**config.mk**
```make
export PLATFORM = ihp-sg13g2
export DESIGN_NAME = systolic_feeder
export DESIGN_NICKNAME = d
export VERILOG_FILES = /design/src/rtl/common_pkg.sv /design/src/rtl/systolic_feeder_pkg.sv /design/src/rtl/skew_line.sv /design/src/rtl/systolic_feeder.sv
export SDC_FILE = /design/constraint.sdc
export NUM_CORES = 1
export LEC_CHECK = 0
export ABC_AREA = 1
export BUFFER_PORTS_ARGS = -buffer_cell sg13g2_buf_4
export CAP_MARGIN = 20
export CORE_MARGIN = 20
export CORE_UTILIZATION = 46
export CTS_BUF_LIST = sg13g2_buf_4
export CTS_CLUSTER_SIZE = 6
export DETAILED_ROUTE_END_ITERATION = 6
export PLACE_DENSITY = 0.72
export SYNTH_ARGS = -nofsm -noshare
export SYNTH_HDL_FRONTEND = slang
export SYNTH_SLANG_ARGS = --single-unit
```
**constraint.sdc**
```tcl
create_clock -name clk_i -period 3.8 [get_ports clk_i]
set_clock_uncertainty 0.15 [all_clocks]
set_input_delay 0.57 -clock clk_i [delete_from_list [all_inputs] [get_ports clk_i]]
set_output_delay 0.57 -clock clk_i [all_outputs]
set_load 0.005 [all_outputs]
```
**src/rtl/common_pkg.sv**
```systemverilog
// common_pkg: shared operand element type for the systolic array
package common_pkg;
    localparam int DATA_WIDTH = 16;
    typedef struct packed {
        logic                  enable;
        logic                  last;
        logic [DATA_WIDTH-1:0] data;
    } matrix_data_t;
endpackage

```
**src/rtl/systolic_feeder_pkg.sv**
```systemverilog
// systolic_feeder_pkg: feeder FSM states and counter sizing helper
package systolic_feeder_pkg;
    typedef enum logic [1:0] {IDLE, STREAM, FLUSH} feeder_state_t;
    function automatic int cnt_w(input int n);
        return n > 1 ? $clog2(n) : 1;
    endfunction
endpackage

```
**src/rtl/skew_line.sv**
```systemverilog
// skew_line: DELAY-deep shift register of matrix elements
module skew_line
    import common_pkg::*;
#(
    parameter int DELAY = 1
) (
    input  logic         clk_i,
    input  logic         rst_i,
    input  matrix_data_t d_i,
    output matrix_data_t q_o
);
    matrix_data_t [DELAY-1:0] sr;
    // advance one stage per cycle; reset discards everything in flight
    always_ff @(posedge clk_i or posedge rst_i)
        if (rst_i) sr <= '0;
        else begin
            sr[0] <= d_i;
            for (int i = 1; i < DELAY; i++) sr[i] <= sr[i-1];
        end
    assign q_o = sr[DELAY-1];
endmodule

```
**src/rtl/systolic_feeder.sv**
```systemverilog
// systolic_feeder: skews operand vectors into LANES zero-filled streams for one PE edge
module systolic_feeder
    import common_pkg::*;
    import systolic_feeder_pkg::*;
#(
    parameter int LANES = 4,
    parameter int KW    = 8
) (
    input  logic                          clk_i,
    input  logic                          rst_i,
    input  logic                          start_i,
    input  logic [KW-1:0]                 k_len_i,
    input  logic                          vec_valid_i,
    output logic                          vec_ready_o,
    input  logic [LANES*DATA_WIDTH-1:0]   vec_data_i,
    output matrix_data_t [LANES-1:0]      lane_o,
    output logic                          busy_o,
    output logic                          done_o
);
    localparam int FW = cnt_w(LANES);
    feeder_state_t            state;
    logic [KW-1:0]            k_len_q;
    logic [KW-1:0]            beat;
    logic [FW-1:0]            flush_cnt;
    logic                     accept;
    logic                     last_beat;
    matrix_data_t [LANES-1:0] lane_in;
    assign accept    = vec_valid_i & vec_ready_o;
    assign last_beat = beat == k_len_q - KW'(1);
    // non-accepted cycles inject all-zero bubbles so downstream PEs add nothing
    always_comb
        for (int i = 0; i < LANES; i++)
            lane_in[i] = accept ? matrix_data_t'{enable: 1'b1, last: last_beat,
                                                 data: vec_data_i[i*DATA_WIDTH +: DATA_WIDTH]} : '0;
    // pass sequencing: wait for start, stream k_len beats, then drain the skew
    always_ff @(posedge clk_i or posedge rst_i)
        if (rst_i) begin
            state       <= IDLE;
            k_len_q     <= '0;
            beat        <= '0;
            flush_cnt   <= '0;
            vec_ready_o <= 1'b0;
            busy_o      <= 1'b0;
        end else
            case (state)
                IDLE:
                    if (start_i && k_len_i != '0) begin
                        state       <= STREAM;
                        k_len_q     <= k_len_i;
                        beat        <= '0;
                        vec_ready_o <= 1'b1;
                        busy_o      <= 1'b1;
                    end
                STREAM:
                    if (accept) begin
                        beat <= beat + KW'(1);
                        if (last_beat) begin
                            state       <= FLUSH;
                            flush_cnt   <= '0;
                            vec_ready_o <= 1'b0;
                        end
                    end
                FLUSH:
                    if (flush_cnt == FW'(LANES-1)) begin
                        state  <= IDLE;
                        busy_o <= 1'b0;
                    end else flush_cnt <= flush_cnt + FW'(1);
                default: state <= IDLE;
            endcase
    for (genvar i = 0; i < LANES; i++) begin : g_lane
        skew_line #(.DELAY(i + 1)) u_line (
            .clk_i(clk_i),
            .rst_i(rst_i),
            .d_i  (lane_in[i]),
            .q_o  (lane_o[i])
        );
    end
    // the final element leaving the deepest lane marks the end of the pass
    assign done_o = lane_o[LANES-1].last;
endmodule

```
**Word level (Yosys, flattened, before mapping)**

Cells that the tools add are included.

- Bits in registers: 202
- Bits of input ports: 76
- Output and inout bits: 75
- Logic and storage cells: 83

- $add $sub $neg: 3
- Equality and inequality tests: 9
- Mux-type cells: 22
- Bitwise gates (word level): 1
- Reduce and logical (&&, ||, !) cells: 12

Operator list:

| cell | count |
|---|---|
| $mux 18 | 4 |
| $mux 8 | 2 |
| $pmux 8 s2 | 1 |
| $mux 2 | 7 |
| $reduce_and 4->1 | 3 |
| $ne 2x2->1 const B | 5 |
| $add 8x1->8 const B | 1 |
| $eq 8x8->1 | 1 |
| $reduce_bool 8->1 | 1 |
| $sub 8x1->8 const B | 1 |
| $pmux 2 s3 | 1 |
| $reduce_and 3->1 | 2 |
| $reduce_bool 2->1 | 3 |
| $eq 2x2->1 const B | 2 |
| $mux 1 | 4 |
| $pmux 1 s2 | 2 |
| $pmux 2 s2 | 1 |
| $add 2x1->2 const B | 1 |
| $eq 2x1->1 const B | 1 |
| $logic_not 2->1 | 1 |
| $reduce_and 2->1 | 1 |
| $and 1x1->1 | 1 |
| $logic_and 1x1->1 | 1 |

**Logic depth before layout (Yosys ltp)**

Gate-level depths: netlist of the first run.

- Depth in word-level cells: 5
- Gate-level depth with buffers: 12
- Depth with buffers taken out: 12

**Hierarchy**

From an unflattened synthesis of the first run, not the netlist that was laid out.

- Cells, all modules: 465
- Area total of the unflattened synthesis: 12076.6 um^2

By module, submodules not included:

| module | times used | cells each | area an instance (um^2) | sequential area each (um^2) |
|---|---|---|---|---|
| skew_line (g_lane[3].u_line) | 1 | 91 | 3665.1 | 3527.2 |
| systolic_feeder | 1 | 227 | 2837.7 | 1077.8 |
| skew_line (g_lane[2].u_line) | 1 | 73 | 2783.3 | 2645.4 |
| skew_line (g_lane[1].u_line) | 1 | 55 | 1901.5 | 1763.6 |
| skew_line (g_lane[0].u_line) | 1 | 19 | 889.1 | 881.8 |

**Worst setup path after synthesis of the first run**

Ideal clock, no wire load.

- Path kind: input-to-reg
- Start: input port start_i
- End: register beat[2]
- Library setup time: 0.123 ns
- Data arrival time: 1.194 ns
- Required time: 3.527 ns
- Path slack: 2.333 ns
- Cell stages on the path: 9
- Path buffers: 0
- Cell sequence: nand3_1 -> nor2_2 -> inv_2 -> a21oi_2 -> nand2_1 -> inv_1 -> nand2_1 -> nand2_1 -> a21oi_1

- Cells in the longest elaborated chain, start to end: 3

RTL lines:

| element | RTL line | source |
|---|---|---|
| start: declaration | systolic_feeder.sv:11 | `input logic start_i,` |
| $logic_and 1x1->1 | systolic_feeder.sv:47 | `if (start_i && k_len_i != '0) begin` |
| $ne 2x2->1 (no source line) | - |  |
| $reduce_and 3->1 (no source line) | - |  |
| end signal: assignment | systolic_feeder.sv:56 | `beat <= beat + KW'(1);` |
| end: declaration | systolic_feeder.sv:23 | `logic [KW-1:0] beat;` |

No other way between the ends.
A chain may end at the register's enable or synchronous reset.

==> summary.txt, run 1 <==
STA
  • Setup_tns: 0 ns
  • Unrepaired setup endpoints after global routing: false
  • Setup ws final: between 2 and 2.5 ns
  • Max-fanout violation count: 1
  • Part of the cycle the worst path needs: between 30% and 40%
  • Fmax: 674 MHz
  • Final setup fails: 0
  • Min cycle time layout: 1.48 ns
  • Slew headroom: 91.1%
  • Final Hold Viols: 0
  • Max-slew violations: 0
  • Hold_ws: between 0.04 and 0.05 ns
  • Tightest Pin Transition: 0.224 ns

Synth
  • Net Count, Synth: 530
  • Seq/Total Area, Yosys: between 80% and 90%
  • Post-synth cell types: 20
  • Mapped Area: ~11000 um2
  • Ys Warns: 1
  • Simple-Gate Fraction of Synth Area: about a tenth
  • Compound-cell area share of the yosys netlist: approximately 2%
  • Post-synthesis mux area share: less than 1%
  • Syn Inst Count: around 450
  • Largest family of logic cells by synthesized area: simple AND/OR/NAND/NOR gates
  • Register bit total from synthesis: between 150 and 200
  • Mean area per synthesized cell: 25.3 um2
  • Xor and xnor area share after synthesis: between 1 and 1.5%

Drt
  • Detailed Routing Iterations Pass 1: 4
  • Drt drc: 0
  • Via total after detailed routing: roughly 3300
  • Avg WL per Cell: between 20 and 30 um
  • Routed WL: between 15 and 20 mm
  • First-iteration detailed-routing DRC count: ~150
  • Routed vias/inst: 5.23
  • Post-route ant nets: 0

CTS
  • CTS max path bufs: 3
  • CTS buffer count: just under 50
  • CTS tree: done
  • Post-CTS Resized: 0
  • Post-CTS Setup Repair Bufs: 0
  • CTS clock-pin slew for the worst setup and hold paths: 0.04 ns
  • CTS H-tree lvls: 5
  • Clock Sink Count: 190
  • Worst-skew pair later-pin latency: between 0.3 and 0.4 ns
  • Root Driver: buf_4
  • Post-CTS Hold Buffers: 0

Global routing
  • Global-route wire length before repair: roughly 27 mm
  • All-Layer GR Usage: between 6 and 7%
  • GRT overflow: 0
  • GRT Max-Usage Layer: Metal2
  • Vias in the first global route: 3701
  • Metal3 Use GR: approximately a tenth
  • GR Layer Usage Metal4: 0%
  • Largest net degree at the start of global routing: 17
  • Global routing Metal2 resource utilization: between 10% and 20%
  • Initial antenna violation count: 0

Floorplanning
  • Overall die width: roughly 200 um
  • Core ar.: 24500 um2
  • Boundary Pins: between 150 and 200
  • Cell Rows: roughly 40
  • Initial Util: ~47%
  • Num tapcells: 0
  • DIE AREA: between 30000 and 40000 um2
  • Die height: ~200 um

Hold path
  • Hold/Removal Path Class: flop to flop

Setup path
  • Cell mode on critical path: buf_1
  • R2R Setup Slk: ~2.4 ns
  • Arr. time, crit path: ~1.5 ns
  • Crit path cell chain: buf_4 > inv_2 > buf_1 > buf_1 > buf_1 > buf_1
  • Critical path endpoint: state[0]$_DFFE_PP0P_
  • FF-to-FF path depth: 11
  • CP required: slightly below 4 ns
  • CP startpoint kind: input pin
  • Crit Reg-Reg Startpoint: k_len_q[1]$_DFFE_PP0P_
  • Critical Path Start: rst_i
  • Max stage delay on crit path: around 0.26 ns
  • CP Capture Type: asynchronous set/reset pin
  • R2R Path End: flush_cnt[0]$_DFFE_PP0P_
  • Slowest-stage cell, CP: buf_1
  • Setup Crit Path Kind: input pin to asynchronous set/reset pin
  • Critical Path Fanout Max: 8

Final layout
  • Area growth syn-to-layout: 23.8%
  • Share of layout cells above drive strength 1: about 34%
  • Nets: slightly above 700
  • Design Area, Final: roughly 14000 um2
  • Ant diodes: 0

Placement
  • Placed inst area: between 10000 and 15000 um2
  • Detailed placement HPWL: about 14 mm
  • Port Buffers: 150
  • Placement Setup Slack: between 1.5 and 2 ns
  • RD Place Congestion: around 0.54

Power and ir drop
  • Peak supply drop: approximately 2600 uV
  • P per Cell Area: 257 nW/um2
  • Leak pwr: ~750 nW
  • Final Power: ~3.7 mW

Status
  • Failing checks: fanout limit
  • Status: complete, but fails checks

Job
  • Max-cap violation count: 0
[cell usage after synthesis (all sizes together)]
library cell | count | share of area, %
dfrbpq | 190 | 81
nor2b | 66 | 5.3
buf | 64 | 4.0
nand2 | 42 | 2.8
inv | 26 | 1.2
nor2 | 17 | 1.2
nand3 | 12 | 0.95
o21ai | 12 | 0.95
a21oi | 11 | 0.92
xnor2 | 8 | 1.0
mux2 | 2 | 0.32
a21o | 1 | 0.11
nand2b | 1 | 0.079
nand4 | 1 | 0.095
nor3 | 1 | 0.079
[cell type report]
| type | count | area [um2] |
|---|---|---|
| fill | 1188 | 10200 |
| clock inverter | 2 | 10.9 |
| clock buffer | 49 | 711 |
| sequential | 190 | 9310 |
| inverter | 26 | 145 |
| timing repair buffer | 191 | 2470 |
| multi-input combinational | 174 | 1580 |
[worst min path at each step]
stage	cells past startpoint	start	slack [ns]	endpoint
after floorplan	0	g_lane[1].u_line.sr[0]$_DFF_PP0_	0.03	g_lane[1].u_line.q_o[0]$_DFF_PP0_
after global placement	0	g_lane[3].u_line.sr[5]$_DFF_PP0_	0.03	g_lane[3].u_line.sr[23]$_DFF_PP0_
after global routing	0	g_lane[2].u_line.sr[24]$_DFF_PP0_	0.04	g_lane[2].u_line.q_o[6]$_DFF_PP0_
final	0	g_lane[2].u_line.sr[26]$_DFF_PP0_	0.04	g_lane[2].u_line.q_o[8]$_DFF_PP0_
after detailed placement	0	g_lane[1].u_line.sr[12]$_DFF_PP0_	0.03	g_lane[1].u_line.q_o[12]$_DFF_PP0_
after CTS	0	g_lane[3].u_line.sr[18]$_DFF_PP0_	0.04	g_lane[3].u_line.sr[36]$_DFF_PP0_
[cells in the final DEF, fill, tap and decap left out, types with 2 or more instances in the layout]
| cell | instances |
|---|---|
| buf_4 | 199 |
| dfrbpq_1 | 190 |
| nor2b_1 | 64 |
| buf_1 | 41 |
| nand2_1 | 38 |
| inv_1 | 26 |
| nor2_1 | 13 |
| nand3_1 | 12 |
| o21ai_1 | 12 |
| a21oi_1 | 10 |
| xnor2_1 | 8 |
| nor2_2 | 4 |
| nand2_2 | 4 |
| nor2b_2 | 2 |
| inv_2 | 2 |
| mux2_1 | 2 |
[state kept, by name, summed over array words and instances, names as in the netlist]
register / cells
g_lane.u_line.q_o: 72
flush_cnt: 2
k_len_q: 8
beat: 8
busy_o: 1
g_lane.u_line.sr: 96
state: 2
vec_ready_o: 1
[stage by stage]
step           util [%]  cells
6_report           58.1    632
3_3_place_gp       55.2    581
4_1_cts            58.1    632
3_5_place_dp       55.2    581
5_1_grt            58.1    632
2_1_floorplan         -    454
[layer usage]
| metal | wire length, um | part of all wire, % | vias to the layer above |
|---|---|---|---|
| Metal1 | - | - | 1869 |
| Metal2 | 9840 | 56 | 1418 |
| Metal3 | 7640 | 43 | 19 |
| Metal4 | 165 | 0.93 | 0 |
| Metal5 | 0 | 0 | - |
[where the power goes]
| group | total (mW) | switching, mW | internal, mW |
|---|---|---|---|
| registers | 2.67 | 0 | 2.67 |
| logic | 0.0875 | 0.0335 | 0.0540 |
| clock network | 0.903 | 0.430 | 0.473 |
[critical path: cells and delay by family]
family,cells,cell delay (ns)
buffers and inverters,6,0.96
[logic make-up (layout without fill, tap and decap cells)]
| kind of cell | after synthesis | after routing |
|---|---|---|
| AO/OA/AOI/OAI | 24 | 24 |
| XOR/XNOR | 8 | 8 |
| buffers and inverters | 90 | 268 |
| flip-flops | 190 | 190 |
| multiplexers | 2 | 2 |
| AND/OR/NAND/NOR | 140 | 140 |
Note: power is estimated with default switching activity, not from simulation.
==> run 2, diff against run 1 <==
--- a/config.mk
+++ b/config.mk
@@ -13,7 +13,7 @@
 export CTS_BUF_LIST = sg13g2_buf_4
 export CTS_CLUSTER_SIZE = 6
 export DETAILED_ROUTE_END_ITERATION = 6
-export PLACE_DENSITY = 0.72
+export PLACE_DENSITY = 0.69
 export SYNTH_ARGS = -nofsm -noshare
 export SYNTH_HDL_FRONTEND = slang
 export SYNTH_SLANG_ARGS = --single-unit
==> constraint.sdc (replaced) <==
create_clock -name clk_i -period 1.5 [get_ports clk_i]
set_clock_uncertainty 0.15 [all_clocks]
set_input_delay 0.225 -clock clk_i [delete_from_list [all_inputs] [get_ports clk_i]]
set_output_delay 0.225 -clock clk_i [all_outputs]
set_load 0.005 [all_outputs]
==> run 2 against run 1 <==
The run still ends with fanout limit unresolved. Routed wire length is 8.8% higher. Critical path depth increased by 4. Power rose to 2.6 times the previous value.
==> summary.txt, run 2 (synthesized netlist as in run 1, its figures left out) <==
Final layout
  • Commonest non-fill, non-tap cell in the layout: buf_4
  • Most frequent cells in the layout: buf_4, dfrbpq_1, dlygate4sd3_1, nor2b_1, buf_1
  • Design Area, Final: approximately 16000 um2
  • Area growth syn-to-layout: 35.8%
  • Fin util: 63.8%
  • Post-Layout Cell Count: 720
  • Nets: roughly 800
  • Layout fillers: about 1100
  • Ant diodes: 0
  • Largest Register: g_lane.u_line.sr
  • Share of layout cells above drive strength 1: a little under a third
  • Max reg flops: between 90 and 100

Global routing
  • Initial antenna violation count: 0
  • Metal3 Use GR: under 10%
  • Vias in the first global route: between 3000 and 4000
  • All-Layer GR Usage: under 10%
  • Global routing Metal2 resource utilization: 19.3%
  • GRT overflow: 0
  • GR Layer Usage Metal4: less than 1%
  • GRT Max-Usage Layer: Metal2
  • Global-route wire length before repair: 29.0 mm
  • Largest net degree at the start of global routing: 17

STA
  • Tightest Pin Transition: 0.234 ns
  • Max-slew violations: 0
  • Fmax: around 730 MHz
  • Final setup fails: 0
  • Unrepaired setup endpoints after global routing: true
  • Min cycle time layout: 1.37 ns
  • Slew headroom: roughly nine tenths
  • Max-fanout violation count: 1
  • Part of the cycle the worst path needs: between 90% and 100%
  • Hold_ws: between 0.03 and 0.04 ns
  • Final Hold Viols: 0

Job
  • Max-cap violation count: 0

CTS
  • Worst-skew pair later-pin latency: between 0.3 and 0.4 ns
  • CTS max path bufs: 3
  • CTS buffer count: 49
  • Root Driver: buf_4
  • Clock Sink Count: between 150 and 200
  • CTS tree: done
  • CTS H-tree lvls: 5
  • CTS clock-pin slew for the worst setup and hold paths: about 0.05 ns

Placement
  • RD Place Congestion: between 0.5 and 0.6
  • Cells after DPL: roughly 590
  • Placed inst area: approximately 14000 um2
  • Detailed placement HPWL: 13.6 mm
  • Port Buffers: 150

Floorplanning
  • Initial Util: a little under half
  • Core ar.: around 24000 um2
  • Die height: approximately 200 um
  • Overall die width: 198 um
  • Cell Rows: ~40
  • Boundary Pins: 151
  • Num tapcells: 0
  • DIE AREA: between 30000 and 40000 um2

Drt
  • First-iteration detailed-routing DRC count: ~150
  • Avg WL per Cell: roughly 27 um
  • Detailed Routing Iterations Pass 1: 4
  • Routed vias/inst: about 5.1
  • Drt drc: 0
  • Post-route ant nets: 0
  • Routed WL: between 15 and 20 mm
  • Via total after detailed routing: approximately 3700

Setup path
  • FF-to-FF path depth: 10
  • CP required: about 1.6 ns
  • Critical Path Fanout Max: 4
  • Crit Reg-Reg Startpoint: k_len_q[1]$_DFFE_PP0P_
  • Setup Crit Path Kind: flop to flop
  • CP Capture Type: flop
  • R2R Setup Slk: 0.13 ns
  • R2R Path End: flush_cnt[0]$_DFFE_PP0P_
  • CP startpoint kind: flop
  • Arr. time, crit path: 1.50 ns

Status
  • Status: complete, but fails checks
  • Failing checks: fanout limit

Hold path
  • Worst hold path cell count: 0
  • Hold Path End: g_lane[3].u_line.sr[18]$_DFF_PP0_
  • Hold/Removal Path Class: flop to flop
  • Hold wc startpoint: g_lane[3].u_line.sr[0]$_DFF_PP0_

Power and ir drop
  • P per Cell Area: 603 nW/um2
  • Peak supply drop: 5040 uV
  • Leak pwr: around 700 nW
==> run 2: through the flow <==
step / setup TNS [ns] / worst slack (ns) / power, mW
floorplan: 0 / 0.0843 / 6.94
global placement: 0 / 0.172 / 7.08
detailed placement: 0 / 0.137 / 7.08
finish: 0 / 0.129 / 9.42
global route: -0.0387 / -0.0172 / 9.69
CTS: 0 / 0.127 / 9.46
==> run 2: repair_timing <==
action | CTS | global route
hold buffers | 77 | 1
gates resized for setup | 0 | 1
setup endpoints to repair | 0 | 2
setup buffers | 0 | 3
hold endpoints to repair | 75 | 1
==> run 2: cell type report <==
cell class | instances | area [um2] | share of cell area (%)
clock inverters | 2 | 10.9 | 0.0697
multi-input cells | 174 | 1580 | 10.1
inverters | 26 | 149 | 0.953
repair buffers | 279 | 3850 | 24.7
clock buffers | 49 | 711 | 4.56
flip-flops and latches | 190 | 9310 | 59.6
==> run 2: how the worst max path moves through the flow <==
stage / slack (ns) / depth (start not counted) / to / from
floorplan: 0.08 / 1 / beat[0]$_DFFE_PP0P_ / rst_i
finish: 0.13 / 10 / flush_cnt[0]$_DFFE_PP0P_ / k_len_q[1]$_DFFE_PP0P_
global placement: 0.17 / 8 / k_len_q[1]$_DFFE_PP0P_ / k_len_i[0]
CTS: 0.13 / 10 / flush_cnt[0]$_DFFE_PP0P_ / k_len_q[1]$_DFFE_PP0P_
detailed placement: 0.14 / 10 / flush_cnt[0]$_DFFE_PP0P_ / k_len_q[1]$_DFFE_PP0P_
global route: -0.02 / 10 / flush_cnt[0]$_DFFE_PP0P_ / k_len_q[1]$_DFFE_PP0P_
==> run 2: routing by layer <==
| layer | up-vias | part of all wire [%] | wire (um) |
|---|---|---|---|
| Metal1 | 2057 | - | - |
| Metal2 | 1592 | 63 | 12100 |
| Metal3 | 28 | 36 | 6880 |
| Metal4 | 0 | 1.2 | 222 |
| Metal5 | - | 0 | 0 |
==> run 2: power breakdown <==
| group | internal [mW] | switching (mW) |
|---|---|---|
| registers | 6.77 | 0 |
| logic | 0.247 | 0.110 |
| clock network | 1.20 | 1.10 |
==> run 2: critical path, cell delays in order (launching register included) <==
cell and delay, ns:
dfrbpq_2 0.21, nor2_2 0.10, nand4_1 0.20, nor2_2 0.11
nand3_1 0.11, nand2_2 0.06, nand2_2 0.05, nor2b_2 0.05
nand3_1 0.12, nand2_1 0.06, nand2_1 0.05
